==> src/rtl/common_buffer_pkg.sv <==
// Shared helpers for the common buffer family: width math and occupancy mode encoding.
package common_buffer_pkg;

   typedef enum logic [1:0] {
      MODE_EMPTY   = 2'd0,
      MODE_PARTIAL = 2'd1,
      MODE_FULL    = 2'd2
   } buf_mode_e;

   function automatic int clog2(input int value);
      int result;
      int v;
      result = 0;
      v = value - 1;
      while (v > 0) begin
         result = result + 1;
         v = v >> 1;
      end
      return result;
   endfunction

   // Pointer width never collapses to zero bits, even for a single-entry buffer.
   function automatic int ptr_w(input int depth);
      return (clog2(depth) < 1) ? 1 : clog2(depth);
   endfunction

   function automatic int cnt_w(input int depth);
      return clog2(depth + 1);
   endfunction

endpackage

==> src/rtl/common_bypass_fifo_mem.sv <==
// DEPTH-entry register file: one synchronous write port, one asynchronous read port, no data reset.
module common_bypass_fifo_mem #(
   parameter int BUFFER_WIDTH = 1,
   parameter int DEPTH        = 2,
   parameter int AW           = 1
) (
   input  logic                    clk,
   input  logic                    we,
   input  logic [AW-1:0]           waddr,
   input  logic [BUFFER_WIDTH-1:0] wdata,
   input  logic [AW-1:0]           raddr,
   output logic [BUFFER_WIDTH-1:0] rdata
);

   // Array is padded to the full address space so the read index is always in range.
   logic [BUFFER_WIDTH-1:0] entry_q [2**AW];

   for (genvar i = 0; i < 2**AW; i++) begin : g_entry
      if (i < DEPTH) begin : g_real
         logic entry_we;
         assign entry_we = we && (waddr == AW'(i));
         stdmacro_dffe #(.WIDTH(BUFFER_WIDTH)) u_entry (
            .clk (clk),
            .en  (entry_we),
            .d   (wdata),
            .q   (entry_q[i])
         );
      end else begin : g_pad
         assign entry_q[i] = '0;
      end
   end

   assign rdata = entry_q[raddr];

endmodule

==> src/rtl/stdmacro_dffe.sv <==
// Enable flops: plain variant for payload storage, async active-low reset variant for control.
module stdmacro_dffe #(
   parameter int WIDTH = 1
) (
   input  logic             clk,
   input  logic             en,
   input  logic [WIDTH-1:0] d,
   output logic [WIDTH-1:0] q
);

   always_ff @(posedge clk) begin
      if (en) q <= d;
   end

endmodule

module stdmacro_dffe_ar #(
   parameter int WIDTH = 1
) (
   input  logic             clk,
   input  logic             rst_n,
   input  logic             en,
   input  logic [WIDTH-1:0] d,
   output logic [WIDTH-1:0] q
);

   always_ff @(posedge clk or negedge rst_n) begin
      if (!rst_n)  q <= '0;
      else if (en) q <= d;
   end

endmodule

==> src/rtl/common_bypass_fifo.sv <==
// Multi-entry bypass FIFO: zero-latency pass-through when empty, in-order storage under back-pressure.
module common_bypass_fifo
   import common_buffer_pkg::*;
#(
   parameter int BUFFER_WIDTH = 1,
   parameter int DEPTH        = 2
) (
   input  logic                      clk,
   input  logic                      reset,
   input  logic [BUFFER_WIDTH-1:0]   prev_i_data,
   input  logic                      prev_i_valid,
   output logic                      prev_o_ready,
   output logic [BUFFER_WIDTH-1:0]   next_o_data,
   output logic                      next_o_valid,
   input  logic                      next_i_ready,
   input  logic                      i_flush,
   output logic [cnt_w(DEPTH)-1:0]   o_count,
   output logic                      o_empty,
   output logic                      o_full
);

   localparam int PW = ptr_w(DEPTH);
   localparam int CW = cnt_w(DEPTH);

   logic [PW-1:0]           rd_ptr_q, rd_ptr_d;
   logic [PW-1:0]           wr_ptr_q, wr_ptr_d;
   logic [CW-1:0]           count_q, count_d;
   logic [BUFFER_WIDTH-1:0] mem_rdata;
   buf_mode_e               mode;
   logic                    push, pop, mem_we, drain, state_en;

   function automatic logic [PW-1:0] ptr_inc(input logic [PW-1:0] p);
      return (p == PW'(DEPTH - 1)) ? '0 : p + PW'(1);
   endfunction

   always_comb begin
      mode = MODE_PARTIAL;
      if (count_q == '0)                mode = MODE_EMPTY;
      else if (count_q == CW'(DEPTH))   mode = MODE_FULL;
   end

   assign o_empty = (mode == MODE_EMPTY);
   assign o_full  = (mode == MODE_FULL);
   assign o_count = count_q;

   // Ready is independent of next_i_ready, so no ready-to-ready combinational path exists.
   assign prev_o_ready = ~o_full & ~i_flush & reset;
   assign next_o_data  = o_empty ? prev_i_data : mem_rdata;
   assign next_o_valid = (o_empty ? prev_i_valid : 1'b1) & ~i_flush & reset;

   assign push = prev_i_valid & prev_o_ready;
   assign pop  = next_o_valid & next_i_ready;

   // Once anything is stored, every push goes through storage so older beats drain first.
   assign mem_we   = push & ~(o_empty & pop);
   assign drain    = pop & ~o_empty;
   assign state_en = i_flush | mem_we | drain;

   always_comb begin
      rd_ptr_d = rd_ptr_q;
      wr_ptr_d = wr_ptr_q;
      count_d  = count_q;
      if (i_flush) begin
         rd_ptr_d = '0;
         wr_ptr_d = '0;
         count_d  = '0;
      end else begin
         if (mem_we) wr_ptr_d = ptr_inc(wr_ptr_q);
         if (drain)  rd_ptr_d = ptr_inc(rd_ptr_q);
         case ({mem_we, drain})
            2'b10:   count_d = count_q + CW'(1);
            2'b01:   count_d = count_q - CW'(1);
            default: count_d = count_q;
         endcase
      end
   end

   stdmacro_dffe_ar #(.WIDTH(PW)) u_rd_ptr (
      .clk   (clk),
      .rst_n (reset),
      .en    (state_en),
      .d     (rd_ptr_d),
      .q     (rd_ptr_q)
   );

   stdmacro_dffe_ar #(.WIDTH(PW)) u_wr_ptr (
      .clk   (clk),
      .rst_n (reset),
      .en    (state_en),
      .d     (wr_ptr_d),
      .q     (wr_ptr_q)
   );

   stdmacro_dffe_ar #(.WIDTH(CW)) u_count (
      .clk   (clk),
      .rst_n (reset),
      .en    (state_en),
      .d     (count_d),
      .q     (count_q)
   );

   common_bypass_fifo_mem #(
      .BUFFER_WIDTH (BUFFER_WIDTH),
      .DEPTH        (DEPTH),
      .AW           (PW)
   ) u_mem (
      .clk   (clk),
      .we    (mem_we),
      .waddr (wr_ptr_q),
      .wdata (prev_i_data),
      .raddr (rd_ptr_q),
      .rdata (mem_rdata)
   );

endmodule
==> config.mk <==
export PLATFORM = asap7
export DESIGN_NAME = common_bypass_fifo
export DESIGN_NICKNAME = d
export VERILOG_FILES = /design/src/rtl/common_buffer_pkg.sv /design/src/rtl/common_bypass_fifo_mem.sv /design/src/rtl/stdmacro_dffe.sv /design/src/rtl/common_bypass_fifo.sv
export SDC_FILE = /design/constraint.sdc
export NUM_CORES = 1
export LEC_CHECK = 0
export BUFFER_PORTS_ARGS = -buffer_cell BUFx4_ASAP7_75t_R
export CAP_MARGIN = 15
export CORE_AREA = 0.5 0.5 4.6 4.8
export CORNER = BC
export DETAILED_ROUTE_END_ITERATION = 6
export DIE_AREA = 0 0 5.1 5.3
export MAX_ROUTING_LAYER = M5
export PLACE_DENSITY = 0.76
export REMOVE_ABC_BUFFERS = 1
export SLEW_MARGIN = 10
export SYNTH_ARGS = -nofsm -noshare
export SYNTH_HDL_FRONTEND = slang
export SYNTH_HIERARCHICAL = 1
export SYNTH_MINIMUM_KEEP_SIZE = 0
export SYNTH_SLANG_ARGS = --single-unit
==> constraint.sdc <==
# times in ps, capacitances in fF
create_clock -name clk -period 210 [get_ports clk]
set_input_delay 21 -clock clk [delete_from_list [all_inputs] [get_ports clk]]
set_output_delay 21 -clock clk [all_outputs]
set_load 2 [all_outputs]
==> asap7_excerpts/config.mk <==
# Excerpt of asap7/config.mk
# A value set with ?= is a default, which the design's own settings replace.
export DONT_USE_CELLS          = *x1p*_ASAP7* *xp*_ASAP7*
export DONT_USE_CELLS          += SDF* ICG*
export MIN_ROUTING_LAYER       ?= M2
export MIN_CLK_ROUTING_LAYER   ?= M4
export MAX_ROUTING_LAYER       ?= M7
==> asap7_excerpts/tech.lef <==
# Excerpt of asap7/lef/asap7_tech_1x_201209.lef
LAYER M2
  TYPE ROUTING ;
  DIRECTION HORIZONTAL ;
  WIDTH 0.018 ;
  PITCH 0.045 0.036 ;
END M2
LAYER M3
  TYPE ROUTING ;
  DIRECTION VERTICAL ;
  PITCH 0.036 ;
  WIDTH 0.018 ;
END M3
LAYER M4
  TYPE ROUTING ;
  DIRECTION HORIZONTAL ;
  PITCH 0.048 ;
  WIDTH 0.024 ;
END M4
LAYER M5
  TYPE ROUTING ;
  DIRECTION VERTICAL ;
  PITCH 0.048 ;
  WIDTH 0.024 ;
END M5
LAYER M6
  TYPE ROUTING ;
  DIRECTION HORIZONTAL ;
  PITCH 0.064 ;
  WIDTH 0.032 ;
END M6
LAYER M7
  TYPE ROUTING ;
  DIRECTION VERTICAL ;
  PITCH 0.064 ;
  WIDTH 0.032 ;
  TYPE ROUTING ;
  DIRECTION VERTICAL ;
END M7
# Excerpt of asap7/lef/asap7sc7p5t_28_R_1x_220121a.lef
SITE asap7sc7p5t
  CLASS CORE ;
  SIZE 0.054 BY 0.270 ;
END asap7sc7p5t
==> asap7_excerpts/setRC.tcl <==
# Excerpt of asap7/setRC.tcl
# kohm/um and fF/um, for estimates until the routed wires are extracted.
set_layer_rc -layer M2 -resistance 4.62311E-02 -capacitance 1.84542E-01
set_layer_rc -layer M3 -resistance 3.63251E-02 -capacitance 1.53955E-01
set_layer_rc -layer M4 -resistance 2.03083E-02 -capacitance 1.89434E-01
set_layer_rc -layer M5 -resistance 1.93005E-02 -capacitance 1.71593E-01
set_layer_rc -layer M6 -resistance 1.18619E-02 -capacitance 1.76146E-01
set_layer_rc -layer M7 -resistance 1.25311E-02 -capacitance 1.47030E-01
set_wire_rc -signal -resistance 3.23151E-02 -capacitance 1.73323E-01
set_wire_rc -clock -resistance 5.13971E-02 -capacitance 1.44549E-01
==> asap7_excerpts/cells.lib <==
/* Parts of the Liberty data used for synthesis and timing (excerpt, values as in the source). It
   holds, for a selection of cell families, the type with the most instances after synthesis of run
   1. It also covers part of the worst setup path after synthesis of run 1. Some of that path's arcs
   have their delay table, with only the index points near the path's slews and loads. Of an arc's
   conditions, only those that set its delay on the path are kept. The other tables are samples, cut
   to their first index points. All files have the units and conditions of the first. Everything
   else is left out. */
/* asap7/lib/NLDM/asap7sc7p5t_AO_RVT_FF_nldm_211120.lib.gz */
library (asap7sc7p5t_AO_RVT_FF_nldm_211120) {
  delay_model : table_lookup;
  capacitive_load_unit (1,ff);
  leakage_power_unit : "1pW";
  time_unit : "1ps";
  voltage_unit : "1V";
  nom_temperature : 0;
  nom_voltage : 0.77;
  operating_conditions (PVT_0P77V_0C) {
    process : 1;
    temperature : 0;
    voltage : 0.77;
  }
  lu_table_template (delay_template_7x7_x1) {
    variable_1 : input_net_transition;
    variable_2 : total_output_net_capacitance;
  }
  cell (AO21x2_ASAP7_75t_R) {
    area : 0.10206;
    leakage_power () {
      value : 117.924;
    }
    pin (Y) {
      direction : output;
      function : "(A1 * A2) + (B)";
      max_capacitance : 92.16;
      timing () {
        related_pin : "B";
        timing_sense : positive_unate;
        timing_type : combinational;
        when : "(!A1 * !A2)";
        cell_rise (delay_template_7x7_x1) {
          index_1 ("10, 20, 40");
          index_2 ("1.44, 2.88");
          values ( \
            "13.3246, 15.5158", \
            "16.0023, 18.182", \
            "19.526, 21.7425" \
          );
        }
      }
    }
    pin (A1) {
      direction : input;
      capacitance : 0.619635;
    }
    pin (A2) {
      direction : input;
      capacitance : 0.635558;
    }
    pin (B) {
      direction : input;
      capacitance : 0.635811;
    }
  }
}
/* asap7/lib/NLDM/asap7sc7p5t_INVBUF_RVT_FF_nldm_220122.lib.gz */
library (asap7sc7p5t_INVBUF_RVT_FF_nldm_211120) {
  lu_table_template (delay_template_7x7_x1) {
    variable_1 : input_net_transition;
    variable_2 : total_output_net_capacitance;
  }
  cell (INVx1_ASAP7_75t_R) {
    area : 0.04374;
    leakage_power () {
      value : 32.6162;
    }
    pin (Y) {
      direction : output;
      function : "!A";
      max_capacitance : 46.08;
      timing () {
        related_pin : "A";
        timing_sense : negative_unate;
        timing_type : combinational;
        cell_fall (delay_template_7x7_x1) {
          index_1 ("40, 80, 160");
          index_2 ("0.72, 1.44");
          values ( \
            "9.35102, 13.0167", \
            "11.6061, 16.525", \
            "14.0438, 20.6049" \
          );
        }
      }
    }
    pin (A) {
      direction : input;
      capacitance : 0.683716;
    }
  }
}
/* asap7/lib/NLDM/asap7sc7p5t_OA_RVT_FF_nldm_211120.lib.gz */
library (asap7sc7p5t_OA_RVT_FF_nldm_211120) {
  lu_table_template (delay_template_7x7_x1) {
    variable_1 : input_net_transition;
    variable_2 : total_output_net_capacitance;
  }
  cell (OA211x2_ASAP7_75t_R) {
    area : 0.11664;
    pin (Y) {
      direction : output;
      function : "(A1 * B * C) + (A2 * B * C)";
      max_capacitance : 92.16;
      timing () {
        related_pin : "A2";
        timing_sense : positive_unate;
        timing_type : combinational;
        cell_fall (delay_template_7x7_x1) {
          index_1 ("5, 10, 20");
          index_2 ("1.44, 2.88");
          values ( \
            "22.2619, 25.0591", \
            "23.5575, 26.3436", \
            "26.6167, 29.4031" \
          );
        }
      }
    }
    pin (A1) {
      direction : input;
      capacitance : 0.541166;
    }
    pin (A2) {
      direction : input;
      capacitance : 0.570419;
    }
    pin (B) {
      direction : input;
      capacitance : 0.437017;
    }
    pin (C) {
      direction : input;
      capacitance : 0.447261;
    }
  }
  cell (OA21x2_ASAP7_75t_R) {
    area : 0.10206;
    leakage_power () {
      value : 118.393;
    }
    pin (Y) {
      direction : output;
      function : "(A1 * B) + (A2 * B)";
      max_capacitance : 92.16;
    }
    pin (A1) {
      direction : input;
      capacitance : 0.618357;
    }
    pin (A2) {
      direction : input;
      capacitance : 0.64849;
    }
    pin (B) {
      direction : input;
      capacitance : 0.636321;
    }
  }
}
/* asap7/lib/NLDM/asap7sc7p5t_SIMPLE_RVT_FF_nldm_211120.lib.gz */
library (asap7sc7p5t_SIMPLE_RVT_FF_nldm_250407) {
  lu_table_template (delay_template_7x7) {
    variable_1 : input_net_transition;
    variable_2 : total_output_net_capacitance;
  }
  power_lut_template (power_template_7x7) {
    variable_1 : input_transition_time;
    variable_2 : total_output_net_capacitance;
  }
  cell (AND2x2_ASAP7_75t_R) {
    area : 0.08748;
    cell_leakage_power : 91.3895;
    leakage_power () {
      value : 91.3895;
    }
    pin (Y) {
      direction : output;
      function : "(A * B)";
      max_capacitance : 92.16;
      internal_power () {
        related_pin : "B";
        rise_power (power_template_7x7) {
          index_1 ("5, 10");
          index_2 ("1.44, 2.88");
          values ( \
            "0.577474, 0.596758", \
            "0.568742, 0.585598" \
          );
        }
      }
    }
    pin (A) {
      direction : input;
      capacitance : 0.565527;
    }
    pin (B) {
      direction : input;
      capacitance : 0.577011;
    }
  }
  cell (NOR2x1_ASAP7_75t_R) {
    area : 0.08748;
    cell_leakage_power : 45.8729;
    leakage_power () {
      value : 45.8729;
    }
    pin (Y) {
      direction : output;
      function : "(!A * !B)";
      max_capacitance : 46.08;
      timing () {
        related_pin : "B";
        timing_sense : negative_unate;
        timing_type : combinational;
        cell_rise (delay_template_7x7) {
          index_1 ("20, 40, 80");
          index_2 ("0.72, 1.44, 2.88");
          values ( \
            "9.11875, 11.9025, 16.3684", \
            "11.4874, 15.1058, 20.9371", \
            "14.5919, 19.3293, 27.0275" \
          );
        }
      }
      internal_power () {
        related_pin : "B";
        rise_power (power_template_7x7) {
          index_1 ("5, 10");
          index_2 ("0.72, 1.44, 2.88");
          values ( \
            "0.582777, 0.596245, 0.607077", \
            "0.567803, 0.578972, 0.593691" \
          );
        }
      }
    }
    pin (A) {
      direction : input;
      capacitance : 1.08944;
    }
    pin (B) {
      direction : input;
      capacitance : 1.10419;
    }
  }
}
/* asap7/lib/NLDM/asap7sc7p5t_SEQ_RVT_FF_nldm_220123.lib */
library (asap7sc7p5t_SEQ_RVT_FF_nldm_220123) {
  lu_table_template (delay_template_7x7) {
    variable_1 : input_net_transition;
    variable_2 : total_output_net_capacitance;
  }
  cell (DFFASRHQNx1_ASAP7_75t_R) {
    area : 0.37908;
    pin (QN) {
      direction : output;
      function : "IQN";
      max_capacitance : 46.08;
      timing () {
        related_pin : "CLK";
        timing_sense : non_unate;
        timing_type : rising_edge;
        cell_fall (delay_template_7x7) {
          index_1 ("5, 10");
          index_2 ("1.44, 2.88");
          values ( \
            "40.4407, 46.7566", \
            "41.9779, 48.2945" \
          );
        }
      }
    }
    pin (CLK) {
      direction : input;
      capacitance : 0.503152;
    }
    pin (D) {
      direction : input;
      capacitance : 0.623429;
    }
    pin (RESETN) {
      direction : input;
      capacitance : 0.802909;
    }
    pin (SETN) {
      direction : input;
      capacitance : 1.16446;
    }
    ff (IQN,IQNN) {
      clear : "!SETN";
      clocked_on : "CLK";
      next_state : "!D";
      preset : "!RESETN";
    }
  }
}
### The excerpt's cells in the synthesized netlist of run 1

Cells by type:

| library cell | number | total area (µm²) |
|---|---|---|
| INVx1 | 14 | 0.612 |
| AND2x2 | 10 | 0.875 |
| NOR2x1 | 9 | 0.787 |
| AO21x2 | 7 | 0.714 |
| OA21x2 | 6 | 0.612 |
| DFFASRHQNx1 | 4 | 1.516 |
| OA211x2 | 1 | 0.117 |
| other types (14) | 23 | 2.799 |
| total | 74 | 8.034 |

### Slew, load and delay along the worst setup path after synthesis of run 1

OpenSTA, ideal clock, no wires.

| launch | value |
|---|---|
| path kind | reg-to-reg |
| clock arrival at the launching flip-flop | 0.0 ps |

Arc by arc:

| library cell | arc | transitions | input slew (ps) | fanout | load (fF) | arc delay (ps) |
|---|---|---|---|---|---|---|
| DFFASRHQNx1 | CLK to QN | rise to fall | 0.0 | 2 | 1.77 | 40.4 |
| INVx1 | A to Y | fall to rise | 20.9 | 8 | 7.02 | 27.3 |
| INVx1 | A to Y | rise to fall | 44.4 | 2 | 1.22 | 12.2 |
| OA211x2 | A2 to Y | fall to fall | 15.4 | 1 | 0.63 | 23.7 |
| AO21x1 | B to Y | fall to fall | 9.2 | 1 | 0.63 | 15.7 |
| AO21x1 | A2 to Y | fall to fall | 7.0 | 8 | 6.93 | 29.6 |
| NOR2x1 | B to Y | fall to rise | 36.4 | 1 | 0.63 | 10.6 |
| AO21x2 | B to Y | rise to rise | 13.8 | 1 | 0.62 | 13.1 |

| at the end point | value |
|---|---|
| arrival time | 172.5 ps |
| required time | 195.3 ps |
| setup slack | 22.8 ps |

==> results of run 1 <==
==> flip-flops by register name (all words and copies together), names as in the netlist <==
name,flops
u_count/q,2
u_mem/g_entry.g_real.u_entry/q,2
u_rd_ptr/q,1
u_wr_ptr/q,1
==> where the power goes <==
group / leakage [nW] / total [mW] / switching [mW] / internal [mW]
Sequential: 0.697 / 0.0467 / 0.00464 / 0.0420
Combinational: 5.68 / 0.0633 / 0.0283 / 0.0350
Clock: 0.174 / 0.0428 / 0.0177 / 0.0250
Total: 6.55 / 0.153 / 0.0507 / 0.102
==> layout make-up <==
cell class / count / area, um^2 / area share
well taps: 30 / 0.875 / 0.0833
clock buffers: 4 / 0.292 / 0.0278
tie cells: 4 / 0.175 / 0.0167
multi-input cells: 48 / 4.87 / 0.464
flip-flops and latches: 6 / 2.10 / 0.200
inverters: 15 / 0.714 / 0.0681
repair buffers: 15 / 1.47 / 0.140
==> worst max-delay path: stages, from the launching register on <==
cell	delay, ps
DFFASRHQNx1	45
INVx1	18
OR2x6	22
INVx5	5
AND2x2	13
AO21x1	15
BUFx4	19
==> through the flow <==
step / worst slack [ps] / power [mW]
floorplan: 22.8 / 0.0926
global placement: 35.0 / 0.110
detailed placement: 32.7 / 0.110
CTS: 23.3 / 0.153
global route: 16.9 / 0.158
finish: 22.9 / 0.153
==> per-layer routing <==
layer	global-route usage	routed length [um]	vias to the layer above	share of wire
M5	0.0250	3	0	0.022
M4	0.0177	8	6	0.059
M6	-	0	0	0
M3	0.122	64	37	0.47
M7	-	0	-	0
M1	-	-	263	-
M2	0.197	58	331	0.43
==> Yosys cell counts <==
master,count
AND2x2,10
AND2x4,1
AND3x1,2
AO21x1,4
AO21x2,7
AO22x1,3
BUFx2,1
BUFx6f,1
DFFASRHQNx1,4
DFFHQNx1,2
INVx1,14
INVx5,1
NOR2x1,9
NOR3x1,1
OA211x2,1
OA21x2,6
OAI21x1,1
OR2x6,1
OR3x1,1
TIEHIx1,3
XOR2x2,1
==> worst paths after layout <==
kind / to
max: next_o_data
min: u_count/q[1]
max reg2reg: u_wr_ptr/q
min reg2reg: u_mem/g_entry[1].g_real.u_entry/q
max in group asynchronous: u_wr_ptr/q
min in group clk: u_mem/g_entry[1].g_real.u_entry/q
==> logic make-up after synthesis <==
group,Yosys count,synth area share
other cells,3,0.0163
simple gates,25,0.299
xor+xnor,1,0.0200
flops,6,0.261
buf+inv,17,0.116
compound gates,22,0.287
==> flow_metrics.tcl, run 1 <==
set metrics [dict create \
    status "completed" \
    drc 0 \
    yosys.area.top_type "DFFASRHQNx1" \
    final_common_cell "INVx1" \
    cap_viol_max_count 0 \
    r2r_cells 7 \
    relSlewSlack 0.847 \
    avgSynthCellArea_um2 0.109 \
    cp_max_fo 5 \
    fillCellCount 102 \
    dpl_cell_area_um2 10.1 \
    cts_tree "done" \
    nets 99 \
    cp.arrival_ps 166 \
    slew_viol_final 0 \
    hold_ws_ps 3.48 \
    first_global_vias 591 \
    clk_pin_slew_ps 12 \
    final_util 0.640 \
    design_area_um2 10.5 \
    core_um2 16.4 \
    portBuffers 12 \
    synth.top_cells.by_area "DFFASRHQNx1 19%, AND2x2 11%, NOR2x1 9.8%" \
    die-area_um2 27.0 \
    setup_viol 0 \
    drtIter0Drc 0 \
    cp-start-kind "flop" \
    crit_type "reg -> out" \
    ant_nets 0 \
    ff2ff_setup_slack_ps 29 \
    synth_area_um2 8.03 \
    synth_seq_cells 6 \
    cts_sinks 6 \
    cts.htree.levels 1 \
    layout-drive-gt1-share 0.511 \
    yosysTopAreaCellShare 0.189 \
    ctsHoldBuffers 1 \
    post-route-period-util 0.891 \
    die_h_um 5.30 \
    grt_pass1_wl_um 238 \
    vdd_drop_max_uv 2440 \
    worst_slew_pin_slew_ps 48.8 \
    vias 637 \
    dp.cells 117 \
    synth_cell_types 21 \
    hp-class "in -> async" \
    rr_startpoint "u_count/q[1]" \
    clockBufferDepth 2 \
    finalHoldViolCount 0 \
    cts-resized-gates 0 \
    crit_start "u_count/q[0]" \
    yosys_warnings 38 \
    gp_congestion 0.546 \
    ys_seq_area_frac 0.261 \
    num_io_pins 13 \
    final_cell_mix "14 x INVx1, 12 x BUFx4, 10 x AND2x2, 9 x NOR2x1, 7 x AO21x2" \
    worstPathRequired_ps 189 \
    dp_hpwl_um 109 \
    cts_setup_buffers 0 \
    drt-wirelength-per-cell_um 1.11 \
    cts-buffers-inserted 3 \
    num_rows 15 \
    cp-end-kind "output pin" \
    clock-root-buffer "BUFx2" \
    clock.fmax_ghz 5.35 \
    finalCriticalPeriod_ps 187 \
    tns_ps 0 \
    overflow 0 \
    start_util 0.490 \
    grt_max_degree 12 \
    clock_latency_ps 27 \
    via_per_inst 5.22 \
    grt_setup_unrepaired "no" \
    die_x_um 5.10 \
    first_pass_iters 1 \
    fin_cells 122 \
    wl_um 135 \
    synthCells 74 \
    diodes 0 \
    p_per_area_nw_per_um2 14600 \
    p_leak_nw 6.55 \
    area_growth_pct 30.7 \
    finClkSkew_ps 2.12 \
    grt_use_total 0.0946 \
]
(Power assumes the default switching activity.)
==> run 2, diff against run 1 <==
--- a/config.mk
+++ b/config.mk
@@ -7,10 +7,10 @@
 export LEC_CHECK = 0
 export BUFFER_PORTS_ARGS = -buffer_cell BUFx4_ASAP7_75t_R
 export CAP_MARGIN = 15
-export CORE_AREA = 0.5 0.5 4.6 4.8
+export CORE_AREA = 1 1 5.1 5.3
 export CORNER = BC
 export DETAILED_ROUTE_END_ITERATION = 6
-export DIE_AREA = 0 0 5.1 5.3
+export DIE_AREA = 0 0 6.1 6.3
 export MAX_ROUTING_LAYER = M5
 export PLACE_DENSITY = 0.76
 export REMOVE_ABC_BUFFERS = 1
==> flow_metrics.tcl, run 2 (synthesis gave the netlist of run 1 again) <==
set metrics [dict create \
    reg_top3 "u_count/q (2), u_mem/g_entry.g_real.u_entry/q (2)" \
    post-route-period-util 0.916 \
    num_rows 15 \
    cts.htree.levels 1 \
    finalCriticalPeriod_ps 192 \
    die_h_um 6.30 \
    grt_use_total 0.0636 \
    nets 99 \
    core_um2 16.4 \
    finClkSkew_ps 0.918 \
    slew_viol_final 0 \
    status "completed" \
    drc 0 \
    diodes 0 \
    start_util 0.490 \
    layout-drive-gt1-share 0.505 \
    num_io_pins 13 \
    multiInputGateArea_um2 4.87 \
    cts_setup_buffers 0 \
    ctsHoldBuffers 1 \
    cts-resized-gates 0 \
    via_per_inst 5.09 \
    tns_ps 0 \
    clockBufferDepth 2 \
    setup_viol 0 \
    seqCellArea_um2 2.10 \
    ant_nets 0 \
    drt-m2-wl_um 59 \
    grt_pass1_wl_um 232 \
    cp.arrival_ps 171 \
    worst_slew_pin_slew_ps 51.1 \
    first_pass_iters 2 \
    vdd_drop_max_uv 2910 \
    routed-wl-m4_um 5 \
    vias 616 \
    dp_slack_ps 29.5 \
    finalHoldViolCount 0 \
    p_per_area_nw_per_um2 13900 \
    crit_type "reg -> out" \
    clock_latency_ps 26 \
    drtIter0Drc 4 \
    cap_viol_max_count 0 \
    first_global_vias 603 \
    clk_pin_slew_ps 9 \
    cp-start-kind "flop" \
    area_growth_pct 29.8 \
    wl_um 141 \
    cts_sinks 6 \
    drt-wirelength-per-cell_um 1.17 \
    cp-end-kind "output pin" \
    grt_max_degree 12 \
    gp_congestion 0.572 \
    grt_setup_unrepaired "no" \
    dp_hpwl_um 118 \
    final_common_cell "INVx1" \
    setup_slack_ps 17.6 \
    die_x_um 6.10 \
    fillCellCount 107 \
    cts-buffers-inserted 3 \
    p_leak_nw 6.50 \
    cp_max_fo 7 \
    clock-root-buffer "BUFx2" \
    final_cell_mix "14 x INVx1, 12 x BUFx4, 10 x AND2x2, 9 x NOR2x1, 7 x AO21x2" \
    clock.fmax_ghz 5.20 \
    cts_tree "done" \
    worstPathRequired_ps 189 \
    relSlewSlack 0.840 \
    m3_length_um 69 \
    hp-class "in -> async" \
    overflow 0 \
    die-area_um2 38.4 \
    portBuffers 12 \
]
==> run 2: cell count changes in the layout (fill, tap and decap cells not counted) <==
cell,before,now
BUFx2,5,4
==> run 2: path summary, 6_finish.rpt <==
| check | start | endpoint | slack (ps) | cells after the start |
|---|---|---|---|---|
| max in group asynchronous | reset | u_wr_ptr/q | 192 | 2 |
| worst min register to register | u_mem/g_entry[0].g_real.u_entry/q | u_mem/g_entry[0].g_real.u_entry/q | 52 | 2 |
| min in group clk | prev_i_data | u_mem/g_entry[0].g_real.u_entry/q | 17 | 2 |
| worst max-delay path | u_count/q[0] | next_o_data | 18 | 6 |
| worst min-delay path | reset | u_count/q[0] | 5 | 2 |
| worst max register to register | u_count/q[1] | u_count/q[0] | 29 | 7 |
==> run 2: area by class of cell <==
class / count / share of cell area
clock buffers: 3 / 0.0210
inverters: 15 / 0.0685
multi-input cells: 48 / 0.467
flip-flops and latches: 6 / 0.201
well taps: 30 / 0.0839
tie cells: 4 / 0.0168
repair buffers: 15 / 0.141
==> run 2: report_power, final <==
part	internal, mW	total (mW)	switching, mW	leakage [nW]
Combinational	0.0351	0.0632	0.0282	5.68
Sequential	0.0421	0.0469	0.00478	0.697
Clock	0.0190	0.0344	0.0154	0.130
Total	0.0961	0.144	0.0484	6.50
==> run 2: per-layer routing <==
metal / GRT usage / share of wire
M5: 0.0359 / 0.050
M7: - / 0
M3: 0.0919 / 0.49
M4: 0.0138 / 0.035
M6: - / 0
M2: 0.0986 / 0.42
==> run 2: through the flow <==
step | std cells | hold slack (ps) | util | total power, mW | area, um^2
finish | 121 | 5.42 | 0.636 | 0.144 | 10.4
global route | 121 | 2.95 | 0.636 | 0.150 | 10.4
CTS | 121 | 4.77 | 0.636 | 0.146 | 10.4
detailed placement | 117 | 28.6 | 0.618 | 0.111 | 10.1
global placement | 117 | 28.1 | 0.618 | 0.110 | 10.1
floorplan | 73 | 4.10 | - | 0.0926 | 7.86
==> run 2: worst max-delay path, stage by stage, from the launching register on <==
cell and delay, ps:
DFFASRHQNx1 43, INVx1 23, OR2x6 25, INVx5 5
AND2x2 13, AO21x1 15, BUFx4 19
==> run 3, diff against run 2 <==
--- a/config.mk
+++ b/config.mk
@@ -7,12 +7,14 @@
 export LEC_CHECK = 0
 export BUFFER_PORTS_ARGS = -buffer_cell BUFx4_ASAP7_75t_R
 export CAP_MARGIN = 15
-export CORE_AREA = 1 1 5.1 5.3
+export CELL_PAD_IN_SITES_DETAIL_PLACEMENT = 0
+export CELL_PAD_IN_SITES_GLOBAL_PLACEMENT = 2
+export CORE_UTILIZATION = 32
 export CORNER = BC
+export CTS_CLUSTER_SIZE = 16
 export DETAILED_ROUTE_END_ITERATION = 6
-export DIE_AREA = 0 0 6.1 6.3
 export MAX_ROUTING_LAYER = M5
-export PLACE_DENSITY = 0.76
+export PLACE_DENSITY = 0.8
 export REMOVE_ABC_BUFFERS = 1
 export SLEW_MARGIN = 10
 export SYNTH_ARGS = -nofsm -noshare
==> flow_metrics.tcl, run 3 (synthesis gave the netlist of run 1 again) <==
set metrics [dict create \
    status "completed" \
    overflow 0 \
    hold_ws_ps 4.34 \
    start_util 0.333 \
    die_h_um 7.01 \
    drtIter0Drc 0 \
    nets 99 \
    layout-drive-gt1-share 0.511 \
    grt_setup_unrepaired "no" \
    max_stage_delay_ps 45 \
    drc 0 \
    critPathSlowestCell "DFFASRHQNx1" \
    clock-root-buffer "BUFx2" \
    crit_family "buffers and inverters" \
    die_x_um 7.01 \
    core_um2 24.1 \
    cp.arrival_ps 173 \
    cap_viol_max_count 0 \
    ff2ff_setup_slack_ps 28 \
    rr_startpoint "u_count/q[1]" \
    vias 642 \
    final_common_cell "INVx1" \
    power_uw 151 \
    post-route-period-util 0.924 \
    seqPwrFrac 0.310 \
    drt-wirelength-per-cell_um 1.13 \
    first_global_vias 615 \
    cts-buffers-inserted 3 \
    grt_use_total 0.0509 \
    dp_hpwl_um 120 \
    comb_power_share 0.417 \
    finalHoldViolCount 0 \
    relSlewSlack 0.847 \
    reg_top3 "u_count/q (2), u_mem/g_entry.g_real.u_entry/q (2)" \
    wl_um 144 \
    cp_max_fo 6 \
    clock_latency_ps 27 \
    cts_sinks 6 \
    die-area_um2 49.1 \
    crit_start "u_count/q[0]" \
    grt_pass1_wl_um 245 \
    cp-end-kind "output pin" \
    vdd_drop_max_uv 3670 \
    finClkSkew_ps 1.90 \
    clk_pin_slew_ps 11 \
    crit_buf_inv 3 \
    cp_cell_sequence "INVx1, OR2x6, INVx5, AND2x2, AO21x1, BUFx4" \
    final_util 0.442 \
    cp-start-kind "flop" \
    ant_nets 0 \
    hp-class "in -> async" \
    p_leak_nw 6.55 \
    setup_viol 0 \
    r2r_cells 7 \
    cts_tree "done" \
    area_growth_pct 32.8 \
    r2r_end "u_wr_ptr/q" \
    final_cell_mix "14 x INVx1, 12 x BUFx4, 10 x AND2x2, 9 x NOR2x1, 7 x AO21x2" \
    num_rows 18 \
    power.net_switching_uw 49.0 \
    clockBufferDepth 2 \
    switching_share 0.324 \
    cts.htree.levels 1 \
    worstPathRequired_ps 189 \
    finalCriticalPeriod_ps 194 \
    worst-path-stages 6 \
    num_io_pins 13 \
    via_per_inst 5.02 \
    cell_internal_pwr_uw 102 \
    cts-resized-gates 0 \
    diodes 0 \
    tns_ps 0 \
    slew_viol_final 0 \
    grt_max_degree 12 \
    endpoint "next_o_data" \
    gp_congestion 0.544 \
    clock_power_share 0.273 \
    crit_type "reg -> out" \
    portBuffers 12 \
    first_pass_iters 1 \
    clock.fmax_ghz 5.16 \
    worst_slew_pin_slew_ps 49.1 \
    p_per_area_nw_per_um2 14200 \
]
==> run 3: worst min-delay path by stage <==
stage                        end  slack (ps)
CTS                 u_count/q[0]           3
finish              u_count/q[0]           4
global placement    u_count/q[1]          29
floorplan           u_count/q[0]           4
global route        u_count/q[0]           3
detailed placement  u_count/q[0]          28
==> run 3: area by class of cell <==
class / instances / area, um^2
Multi-Input combinational cell: 48 / 4.87
Fill cell: 146 / 13.5
Inverter: 15 / 0.714
Tie cell: 4 / 0.175
Clock buffer: 4 / 0.292
Tap cell: 36 / 1.05
Sequential cell: 6 / 2.10
Timing Repair Buffer: 15 / 1.47
==> run 3: routing by layer <==
layer | wire length [um] | track usage
M2 | 65 | 0.0866
M6 | 0 | -
M4 | 6 | 0.00927
M3 | 67 | 0.0745
M5 | 5 | 0.0215
M7 | 0 | -
==> run 3: per-stage QoR <==
step	cells	area, um^2	worst slack (ps)
detailed placement	123	10.3	31.0
global placement	123	10.3	33.2
finish	128	10.7	16.1
CTS	128	10.7	15.9
floorplan	73	7.86	22.8
global route	128	10.7	11.2
==> run 3: power groups by stage <==
stage                     Sequential (mW)  Combinational [mW]  Clock (mW)
after global routing               0.0471              0.0656      0.0444
after detailed placement           0.0475              0.0627           0
after global placement             0.0476              0.0627           0
final                              0.0469              0.0629      0.0413
after floorplan                    0.0469              0.0457           0
after CTS                          0.0468              0.0632      0.0421
==> run 3: what timing repair did <==
item,in CTS,in global routing
hold buffers,1,0
setup buffers,0,0
endpoints found under the hold margin,4,0
